## src/rtl/auth_pkg.sv

```systemverilog
// Shared types and constants for the credential-entry controller.
// Holds the FSM encoding, access-level codes and credential field positions.
package auth_pkg;

  typedef enum logic [2:0] {
    ST_IDLE      = 3'd0,
    ST_WAIT_PASS = 3'd1,
    ST_CHECK     = 3'd2,
    ST_GRANTED   = 3'd3,
    ST_LOCKED    = 3'd4
  } state_e;

  localparam logic [1:0] LVL_NONE = 2'd0;
  localparam logic [1:0] LVL_3    = 2'd1;
  localparam logic [1:0] LVL_2    = 2'd2;
  localparam logic [1:0] LVL_1    = 2'd3;

  localparam int USER_MSB = 5;
  localparam int PASS_MSB = 2;

  // Highest asserted comparator bit wins; AUT1 is the strongest grant.
  function automatic logic [1:0] aut_to_level(input logic [2:0] aut);
    if (aut[2])      return LVL_1;
    else if (aut[1]) return LVL_2;
    else if (aut[0]) return LVL_3;
    else             return LVL_NONE;
  endfunction

endpackage

```

## src/rtl/rise_edge_detect.sv

```systemverilog
// Rising-edge pulse from a synchronous level; prev flop resets high so a
// level held through reset release never produces a pulse.
module rise_edge_detect (
  input  logic clk,
  input  logic rst,
  input  logic level_i,
  output logic pulse_o
);

  logic prev_q;

  always_ff @(posedge clk or posedge rst) begin
    if (rst) prev_q <= 1'b1;
    else     prev_q <= level_i;
  end

  assign pulse_o = level_i & ~prev_q;

endmodule

```

## src/rtl/auth_credential_entry.sv

```systemverilog
// Collects user code and password, checks them against the comparator result,
// then runs the granted session with inactivity timeout and failed-attempt lockout.
module auth_credential_entry
  import auth_pkg::*;
#(
  parameter int LOCK_CYCLES    = 1000,
  parameter int SESSION_CYCLES = 5000,
  parameter int MAX_FAILS      = 3
) (
  input  logic       clk,
  input  logic       rst,
  input  logic [2:0] sw_code,
  input  logic       btn_enter,
  input  logic       btn_logout,
  output logic [5:0] cred,
  input  logic [2:0] aut,
  output logic [1:0] access_level,
  output logic       session_active,
  output logic       locked,
  output logic [1:0] fail_count,
  output logic       auth_ok,
  output logic       auth_fail
);

  localparam int TMAX = (LOCK_CYCLES > SESSION_CYCLES) ? LOCK_CYCLES : SESSION_CYCLES;
  localparam int TW   = $clog2(TMAX);

  state_e          state_q, state_d;
  logic [2:0]      user_q, user_d;
  logic [2:0]      pass_q, pass_d;
  logic [TW-1:0]   timer_q, timer_d;
  logic [1:0]      level_q, level_d;
  logic [1:0]      fails_q, fails_d;
  logic            ok_q, ok_d;
  logic            fail_q, fail_d;
  logic            enter_evt, logout_evt;
  logic [1:0]      fail_inc;
  logic [TW-1:0]   timer_inc;
  logic            lock_done, session_done;

  rise_edge_detect u_enter_edge (
    .clk     (clk),
    .rst     (rst),
    .level_i (btn_enter),
    .pulse_o (enter_evt)
  );

  rise_edge_detect u_logout_edge (
    .clk     (clk),
    .rst     (rst),
    .level_i (btn_logout),
    .pulse_o (logout_evt)
  );

  assign fail_inc     = fails_q + 2'd1;
  assign timer_inc    = (timer_q == {TW{1'b1}}) ? timer_q : timer_q + 1'b1;
  assign lock_done    = (timer_q == TW'(LOCK_CYCLES - 1));
  assign session_done = (timer_q == TW'(SESSION_CYCLES - 1));

  always_ff @(posedge clk or posedge rst) begin
    if (rst) state_q <= ST_IDLE;
    else     state_q <= state_d;
  end

  always_comb begin
    state_d = state_q;
    case (state_q)
      ST_IDLE:      if (enter_evt) state_d = ST_WAIT_PASS;
      ST_WAIT_PASS: begin
        if (logout_evt)     state_d = ST_IDLE;
        else if (enter_evt) state_d = ST_CHECK;
      end
      ST_CHECK: begin
        if (aut != 3'd0)                    state_d = ST_GRANTED;
        else if (int'(fail_inc) == MAX_FAILS) state_d = ST_LOCKED;
        else                                state_d = ST_IDLE;
      end
      ST_GRANTED: begin
        if (logout_evt)                       state_d = ST_IDLE;
        else if (!enter_evt && session_done)  state_d = ST_IDLE;
      end
      ST_LOCKED:    if (lock_done) state_d = ST_IDLE;
      default:      state_d = ST_IDLE;
    endcase
  end

  // Timer is zero outside GRANTED/LOCKED, so entry to either starts it at 0.
  always_comb begin
    user_d  = user_q;
    pass_d  = pass_q;
    timer_d = '0;
    level_d = level_q;
    fails_d = fails_q;
    ok_d    = 1'b0;
    fail_d  = 1'b0;
    case (state_q)
      ST_IDLE:      if (enter_evt) user_d = sw_code;
      ST_WAIT_PASS: if (!logout_evt && enter_evt) pass_d = sw_code;
      ST_CHECK: begin
        if (aut != 3'd0) begin
          level_d = aut_to_level(aut);
          fails_d = 2'd0;
          ok_d    = 1'b1;
        end else begin
          fails_d = fail_inc;
          fail_d  = 1'b1;
        end
      end
      ST_GRANTED: begin
        timer_d = enter_evt ? '0 : timer_inc;
        if (state_d == ST_IDLE) level_d = LVL_NONE;
      end
      ST_LOCKED: begin
        timer_d = timer_inc;
        if (state_d == ST_IDLE) fails_d = 2'd0;
      end
      default: ;
    endcase
    if (state_d == ST_IDLE && state_q != ST_IDLE) begin
      user_d = 3'd0;
      pass_d = 3'd0;
    end
  end

  always_ff @(posedge clk or posedge rst) begin
    if (rst) begin
      user_q  <= 3'd0;
      pass_q  <= 3'd0;
      timer_q <= '0;
      level_q <= LVL_NONE;
      fails_q <= 2'd0;
      ok_q    <= 1'b0;
      fail_q  <= 1'b0;
    end else begin
      user_q  <= user_d;
      pass_q  <= pass_d;
      timer_q <= timer_d;
      level_q <= level_d;
      fails_q <= fails_d;
      ok_q    <= ok_d;
      fail_q  <= fail_d;
    end
  end

  always_comb begin
    session_active = (state_q == ST_GRANTED);
    locked         = (state_q == ST_LOCKED);
  end

  assign cred[USER_MSB -: 3] = user_q;
  assign cred[PASS_MSB -: 3] = pass_q;
  assign access_level        = level_q;
  assign fail_count          = fails_q;
  assign auth_ok             = ok_q;
  assign auth_fail           = fail_q;

endmodule

```

## config.mk

```make
export PLATFORM = asap7
export DESIGN_NAME = auth_credential_entry
export DESIGN_NICKNAME = d
export VERILOG_FILES = /design/src/rtl/auth_pkg.sv /design/src/rtl/rise_edge_detect.sv /design/src/rtl/auth_credential_entry.sv
export SDC_FILE = /design/constraint.sdc
export NUM_CORES = 1
export LEC_CHECK = 0
export ABC_AREA = 1
export BUFFER_PORTS_ARGS = -buffer_cell BUFx3_ASAP7_75t_R
export CORE_ASPECT_RATIO = 1.25
export CORE_UTILIZATION = 50
export CORNER = WC
export DETAILED_ROUTE_END_ITERATION = 8
export GPL_ROUTABILITY_DRIVEN = 0
export PLACE_DENSITY = 0.72
export SLEW_MARGIN = 20
export SYNTH_ARGS = -nofsm -noshare
export SYNTH_HDL_FRONTEND = slang
export SYNTH_SLANG_ARGS = --single-unit
```

## constraint.sdc

```tcl
# times in ps, capacitances in fF
create_clock -name clk -period 522 [get_ports clk]
set_input_delay 104.4 -clock clk [delete_from_list [all_inputs] [get_ports clk]]
set_output_delay 104.4 -clock clk [all_outputs]
set_load 5 [all_outputs]
```

# [Yosys cells after proc, flatten, opt, wreduce, memory -nomap -nowiden]
# Index checks and enable logic that the tools add are counted.
[classes] n_reduce_logical=19 bitwise_logic=4 add_sub_neg=2 n_eq_ne=11 n_mux=30
[op_table] cell="two-way mux 3 bit" count=14
[op_table] cell="equality test 13 bit (second input constant)" count=2
[op_table] cell="two-way mux 13 bit" count=2
[op_table] cell="one-hot mux 13 bit (2 select lines)" count=1
[op_table] cell="one-hot mux 3 bit (5 select lines)" count=1
[op_table] cell="adder 13 x 1 -> 13 bit (second input constant)" count=1
[op_table] cell="equality test 13 x 10 -> 1 bit (second input constant)" count=1
[op_table] cell="nonzero test 2 bit" count=6
[op_table] cell="two-way mux 2 bit" count=5
[op_table] cell="one-hot mux 2 bit (2 select lines)" count=2
[op_table] cell="equality test 3 x 2 -> 1 bit (second input constant)" count=2
[op_table] cell="zero test 3 bit" count=2
[op_table] cell="AND reduction 2 bit" count=3
[op_table] cell="nonzero test 3 bit" count=2
[op_table] cell="two-way mux 1 bit" count=5
[op_table] cell="!= test 2 x 1 -> 1 bit (second input constant)" count=2
[op_table] cell="equality test 3 x 1 -> 1 bit (second input constant)" count=1
[op_table] cell="equality test 3 bit (second input constant)" count=1
[op_table] cell="logical AND 1 bit" count=3
[op_table] cell="AND reduction 3 bit" count=1
[op_table] cell="adder 2 x 1 -> 2 bit (second input constant)" count=1
[op_table] cell="AND 1 bit" count=2
[op_table] cell="equality test 2 x 1 -> 1 bit (second input constant)" count=1
[op_table] cell="zero test 1 bit" count=2
[op_table] cell="other kinds (2)" count=3
[totals] output_inout_bits=14 inputBits=10 reg_bits=30

# [Depth between registers and ports, before layout]
# Gate-level depths: netlist of run 1.
[logic_depth] depth_word=11 ltp_mapped=10 mapped_depth_nobuf=10

# [By module]
# Synthesis of run 1 repeated with hierarchy kept, for this count alone.
[unflattened] hier_cells=184 hier_area_um2=25.369
[by_module_without_submodules] module="auth_credential_entry" area_each_um2=24.144 cells_per_inst=176 seq_area_each_um2=10.614 instances=1
[by_module_without_submodules] module="rise_edge_detect" area_each_um2=0.612 cells_per_inst=4 seq_area_each_um2=0.379 instances=2

# [Worst setup path before layout of run 1]
# Ideal clock, no wire load.
[synth_timing] kind="register -> register" startpoint="register timer_q[2]" endpoint="register timer_q[4]" t_required_ps=488.2 stages_incl_launch_ff=10 arrival_time_ps=401.0 slack_ps=87.3 path_buffers=0 path_cell_list="DFFASRHQNx1 > INVx2 > AND3x1 > AND3x1 > NAND3x1 > INVx1 > NAND2x2 > NAND2x1 > AND2x2 > AND2x2"
[synth_between] elab_chain_len=4 elab_cells_between_ends=5 classes_between="add/sub (1); eq/ne (1); mux (3)"
[synth_lines] element="from (decl)" line_no="auth_credential_entry.sv:31" text="logic [TW-1:0] timer_q, timer_d;"
[synth_lines] element="from (signal assigned)" line_no="auth_credential_entry.sv:137" text="timer_q <= timer_d;"
[synth_lines] element="adder 13 x 1 -> 13 bit / equality test 13 bit (equally long branches)" line_no="auth_credential_entry.sv:56" text="assign timer_inc = (timer_q == {TW{1'b1}}) ? timer_q : timer_q + 1'b1;"
[synth_lines] element="two-way mux 13 bit *" line_no="auth_credential_entry.sv:56"
[synth_lines] element="two-way mux 13 bit" line_no="auth_credential_entry.sv:110" text="timer_d = enter_evt ? '0 : timer_inc;"
[synth_lines] element="one-hot mux 13 bit (2 select lines) *" line_no="auth_credential_entry.sv:96" text="case (state_q)"
[synth_lines] element="net timer_d[4]" line_no="auth_credential_entry.sv:31"
# Mark *: on every way through the listed nets, which the timed path passes. The rest lies on a longest branch.
# A chain may end at the register's enable or synchronous reset.

# [Worst setup path after layout of run 1]
# Ends and elaborated chain as after synthesis.

==> metrics.md, run 1 <==
| Metric | Value |
|---|---|
| Final hold vios | `0` |
| Max-cap violations | `0` |
| Crit path required time | `approximately 570 ps` |
| Sequential cell fraction of total power | `0.537` |
| Setup-failing EPs final | `0` |
| Synth Cell Area | `between 20 and 30 µm²` |
| H-tree Lvls | `2` |
| TritonCTS sink count | `30` |
| CTS root buf | `BUFx2` |
| Power per Cell Area | `~2200 nW/µm²` |
| P_int | `about 0.048 mW` |
| Sw frac | `0.287` |
| Initial Util | `0.513` |
| RSZ-0062 raised after global routing | `false` |
| Skew final | `between 6 and 7 ps` |
| M4 routed WL | `23 µm` |
| CTS resizes | `0` |
| Total negative slack | `0 ps` |
| GRT Residual Overflow | `0` |
| Largest net degree at the start of global routing | `31` |
| Total GRT Usage | `0.0632` |
| Clock tree buffer depth | `2` |
| Comb power frac | `0.074` |
| Status | `completed` |
| Layout area overhead | `20.5%` |
| Clock network fraction of design power | `0.390` |
| Slew headroom | `0.359` |
| Nets@finish | `259` |
| Worst vdd ir | `between 0.0006 and 0.0007 V` |
| CTS Hold Bufs | `0` |
| Via count | `about 1600` |
| Num CTS Buffers | `5` |
| Crit path from | `timer_q[2]` |
| Wl on M2 | `between 100 and 150 µm` |
| Synthesized netlist cell count | `around 190` |
| Rows | `29` |
| Minimum clock period | `between 400 and 500 ps` |
| Crit path launch type | `flop` |
| # DRC | `0` |
| WL final | `approximately 400 µm` |
| Hold path startpoint | `btn_enter` |
| Pwr Total | `around 0.068 mW` |
| DRT antenna net count | `0` |
| Mean post-synth cell area | `about 0.13 µm²` |
| Asr flop ratio synth | `1.00` |
| Vias in the first global route | `around 1600` |
| Leakage Power | `roughly 350 nW` |
| Sw power | `~0.020 mW` |
| Max FO, Critical Path | `6` |
| Max layer used | `M5` |
| Worst-Margin Slew | `just over 200 ps` |
| Cell variety after synth | `22` |
| Area of the die | `about 84 µm²` |
| M3 routed WL | `around 220 µm` |
| Vias per Instance | `around 5.3` |
| Sequential share of the synthesized area | `0.444` |
| Most common cell after layout, fill and taps aside | `INVx1` |
| Clock latency at the later pin of the worst-skew pair | `around 72 ps` |
| Top-Level Pins | `24` |
| Global-route wire length before repair | `664 µm` |
| Crit path DAT | `roughly 520 ps` |
| Final period utilization | `0.905` |
| Post-CTS Setup Inserts | `0` |
| Die width | `approximately 8.4 µm` |
| Drt first-iter violations | `23` |
| Inserted Diodes | `0` |
| # fillers | `roughly 300` |
| Layout cell share with drive strength beyond 1 | `0.265` |
| CTS tree | `done` |
| Commonest non-fill, non-tap cells in the layout | `INVx1, DFFASRHQNx1, TIEHIx1, NAND2x1, BUFx3` |
| Min-Delay Path Class | `in -> reg` |
| Reg2reg start | `timer_q[2]` |
| Setup Crit Path Kind | `reg -> reg` |
| Port Buffers | `23` |
| Die height | `around 10 µm` |
| FF+latch count, synth | `30` |
| CP endpoint kind | `flop` |
| Wirelength per Cell | `roughly 1.3 µm` |
| Post-DP HPWL | `between 300 and 400 µm` |
| Pins Over Slew Limit | `0` |
| Max Clk Rate | `2120 MHz` |
| Post-synth top flop | `DFFASRHQNx1` |
| DRT Pass-1 Iters | `3` |
| Core footprint | `between 40 and 50 µm²` |
| Yosys warns | `1` |
| CTS clk-pin slew, worst paths | `a little under 40 ps` |
## cells in the mapped netlist (all sizes together), types with 3 or more instances
master / number / area share
INV: 43 / 0.078
AOI211: 3 / 0.021
AND2: 11 / 0.040
DFFASRHQN: 30 / 0.44
NAND2: 28 / 0.11
AND3: 14 / 0.048
BUF: 3 / 0.013
AOI21: 11 / 0.050
AO21: 11 / 0.038
NOR2: 14 / 0.052
OAI21: 13 / 0.059
OA21: 6 / 0.024
## per-layer routing
metal	vias up	track usage
M7	-	0
M3	53	0.138
M6	0	0
M4	23	0.0223
M1	674	-
M5	0	0.0267
M2	892	0.120
## registers in the layout, indices dropped and copies added, names as in the netlist
register	cells
pass_q	3
auth_fail	1
state_q	3
auth_ok	1
fail_count	2
u_enter_edge.prev_q	1
user_q	3
access_level	2
u_logout_edge.prev_q	1
timer_q	13
## power by group through the flow
stage	Combinational (mW)	Clock (mW)	Sequential (mW)
floorplan	0.00304	0	0.0379
global placement	0.00499	0	0.0379
detailed placement	0.00501	0	0.0379
CTS	0.00501	0.0272	0.0367
global route	0.00535	0.0285	0.0367
finish	0.00503	0.0267	0.0367
## layout make-up
class,instances,area [µm²],share of cell area
tie,30,1.31,0.0426
inverter,43,2.01,0.0652
clock buffer,7,0.510,0.0165
tap,58,1.69,0.0548
sequential,30,11.4,0.369
timing repair buffer,24,2.08,0.0676
multi-input combinational,115,11.9,0.384
## metrics by stage
stage / area [µm²] / cells / util / worst slack, ps / hold slack [ps]
after floorplan: 26.9 / 221 / - / 87.3 / 79.2
after global placement: 30.3 / 300 / 0.608 / 62.6 / 82.0
after detailed placement: 30.3 / 300 / 0.608 / 58.2 / 83.2
after CTS: 30.8 / 307 / 0.618 / 50.8 / 25.6
after global routing: 30.8 / 307 / 0.618 / 34.0 / 21.5
final: 30.8 / 307 / 0.618 / 49.6 / 27.8
## critical path: stages, from the launching register on
cell and delay [ps]:
DFFASRHQNx1 125, INVx2 32, AND3x1 50, AND3x1 58, NAND3x1 27, INVx1 32, NAND2x2 30, NAND2x1 30
AND2x2 34, AND2x2 27
## logic make-up (layout without fill, tap and decap cells)
group	Yosys count	in the layout	synth area share
AOI/OAI and AO/OA	44	44	0.191
buffers and inverters	46	74	0.0906
DFF	30	30	0.444
other	1	30	0.00171
and+or+nand+nor	71	71	0.272
## worst paths after layout
check / slack, ps / endpoint / cells after the start
max: 50 / timer_q[4] / 9
min: 28 / u_enter_edge.prev_q / 1
max reg2reg: 50 / timer_q[4] / 9
min reg2reg: 81 / access_level[1] / 1
max in group asynchronous: 351 / u_logout_edge.prev_q / 2
min in group asynchronous: 73 / timer_q[4] / 2
Note: power is estimated with default switching activity, not from simulation.
==> inputs of run 2 (changes only) <==
- CELL_PAD_IN_SITES_DETAIL_PLACEMENT: default -> 0
- CELL_PAD_IN_SITES_GLOBAL_PLACEMENT: default -> 2
- CORE_UTILIZATION: 50 -> 38
- PLACE_DENSITY: 0.72 -> default
- PLACE_DENSITY_LB_ADDON: default -> 0.1
==> run 2 against run 1 <==
Against the previous run: die area grew 24%; total power up 0.89%; largest power group unchanged; clock-buffer cell count is the same; clock skew is 0.71 ps lower; routed wire length grew 7.1%; cell area rose by 0.76%; fmax is 0.29% higher.
==> metrics.md, run 2 (synthesis gave the netlist of run 1 again) <==
| Metric | Value |
|---|---|
| Status | `completed` |
| Max-cap violations | `0` |
| Drt first-iter violations | `6` |
| RSZ-0062 raised after global routing | `false` |
| Layout Utilization | `0.478` |
| WL final | `roughly 420 µm` |
| Setup Crit Path Kind | `reg -> reg` |
| CTS resizes | `0` |
| Final hold vios | `0` |
| DRT Pass-1 Iters | `2` |
| Clock tree buffer depth | `2` |
| Area after DPL | `about 31 µm²` |
| DRT antenna net count | `0` |
| Min-Delay Path Class | `in -> reg` |
| Initial Util | `0.394` |
| Leakage Power | `approximately 350 nW` |
| Max FO, Critical Path | `6` |
| Num CTS Buffers | `5` |
| Layout area overhead | `21.4%` |
| GRT Residual Overflow | `0` |
| # DRC | `0` |
| Post-DP HPWL | `about 330 µm` |
| Die width | `between 9 and 10 µm` |
| Clock latency at the later pin of the worst-skew pair | `approximately 73 ps` |
| Final setup margin | `51.0 ps` |
| Worst hold margin | `approximately 25 ps` |
| Most common cell after layout, fill and taps aside | `INVx1` |
| Power per Cell Area | `~2200 nW/µm²` |
| Total negative slack | `0 ps` |
| Crit path DAT | `approximately 520 ps` |
| Pre-CTS worst setup slack | `slightly below 60 ps` |
| Skew final | `slightly below 6 ps` |
| Layout cell share with drive strength beyond 1 | `0.265` |
| Vias in the first global route | `between 1500 and 2000` |
| Max Clk Rate | `2120 MHz` |
| Global-route wire length before repair | `726 µm` |
| CTS root buf | `BUFx2` |
| Worst-Margin Slew | `just over 200 ps` |
| Core footprint | `about 65 µm²` |
| Hold path startpoint | `btn_logout` |
| Post-CTS Setup Inserts | `0` |
| Crit path required time | `around 570 ps` |
| Worst vdd ir | `around 0.00065 V` |
| Pwr Total | `0.0690 mW` |
| Largest net degree at the start of global routing | `31` |
| TritonCTS sink count | `30` |
| Area of the die | `104 µm²` |
| Top-Level Pins | `24` |
| Inserted Diodes | `0` |
| CP endpoint kind | `flop` |
| Slew headroom | `0.356` |
| CTS tree | `done` |
| Top reg by flops | `timer_q` |
| Vias per Instance | `5.27` |
| Port Buffers | `23` |
| Non-Filler Instances | `315` |
| CTS clk-pin slew, worst paths | `between 40 and 50 ps` |
| Minimum clock period | `around 470 ps` |
| Crit path from | `timer_q[2]` |
| Die height | `~11 µm` |
| Crit path launch type | `flop` |
| Commonest non-fill, non-tap cells in the layout | `INVx1, DFFASRHQNx1, TIEHIx1, NAND2x1, BUFx3` |
| Setup-failing EPs final | `0` |
| Rows | `33` |
| Reg2reg start | `timer_q[2]` |
| Total GRT Usage | `0.0545` |
| Nets@finish | `approximately 260` |
| Pins Over Slew Limit | `0` |
| CTS Hold Bufs | `0` |
| Largest register FFs | `13` |
| H-tree Lvls | `2` |
| Placed cell count | `slightly above 300` |
| Wirelength per Cell | `1.34 µm` |
| Via count | `1661` |
| # fillers | `between 300 and 400` |
| Final period utilization | `0.902` |
| Finished Cell Area | `~31 µm²` |
-- run 2: layout make-up --
| type | count | area, µm² | share of cell area |
|---|---|---|---|
| clock buffer | 7 | 0.510 | 0.0164 |
| tie | 30 | 1.31 | 0.0422 |
| tap | 66 | 1.92 | 0.0619 |
| timing repair buffer | 24 | 2.08 | 0.0671 |
| inverter | 43 | 2.01 | 0.0648 |
| multi-input combinational | 115 | 11.9 | 0.382 |
| sequential | 30 | 11.4 | 0.366 |
-- run 2: routing by layer --
layer  vias to the layer above  wire [µm]  part of all wire  GRT usage
M2                         914        157              0.37      0.109
M4                          21         20             0.048     0.0176
M6                           0          0                 0          0
M5                           0         16             0.038     0.0188
M1                         674          -                 -          -
M7                           -          0                 0          0
M3                          52        226              0.54      0.120
-- run 2: path summary, 6_finish.rpt --
check	end	slack [ps]	depth (start not counted)
min	u_logout_edge.prev_q	25	1
max in group asynchronous	u_logout_edge.prev_q	352	2
min reg2reg	access_level[1]	81	1
max reg2reg	timer_q[4]	51	9
max	timer_q[4]	51	9
min in group asynchronous	timer_q[1]	72	2
-- run 2: worst max-delay path: stages, from the launching register on --
cell	delay (ps)
DFFASRHQNx1	125
INVx2	31
AND3x1	50
AND3x1	58
NAND3x1	26
INVx1	32
NAND2x2	30
NAND2x1	31
AND2x2	34
AND2x2	27
-- run 2: report_power, final --
group	leakage (nW)	switching, mW	internal, mW
registers	71.0	0.0000722	0.0365
logic	273	0.00341	0.00133
clock network	6.60	0.0168	0.0105
total	350	0.0203	0.0484
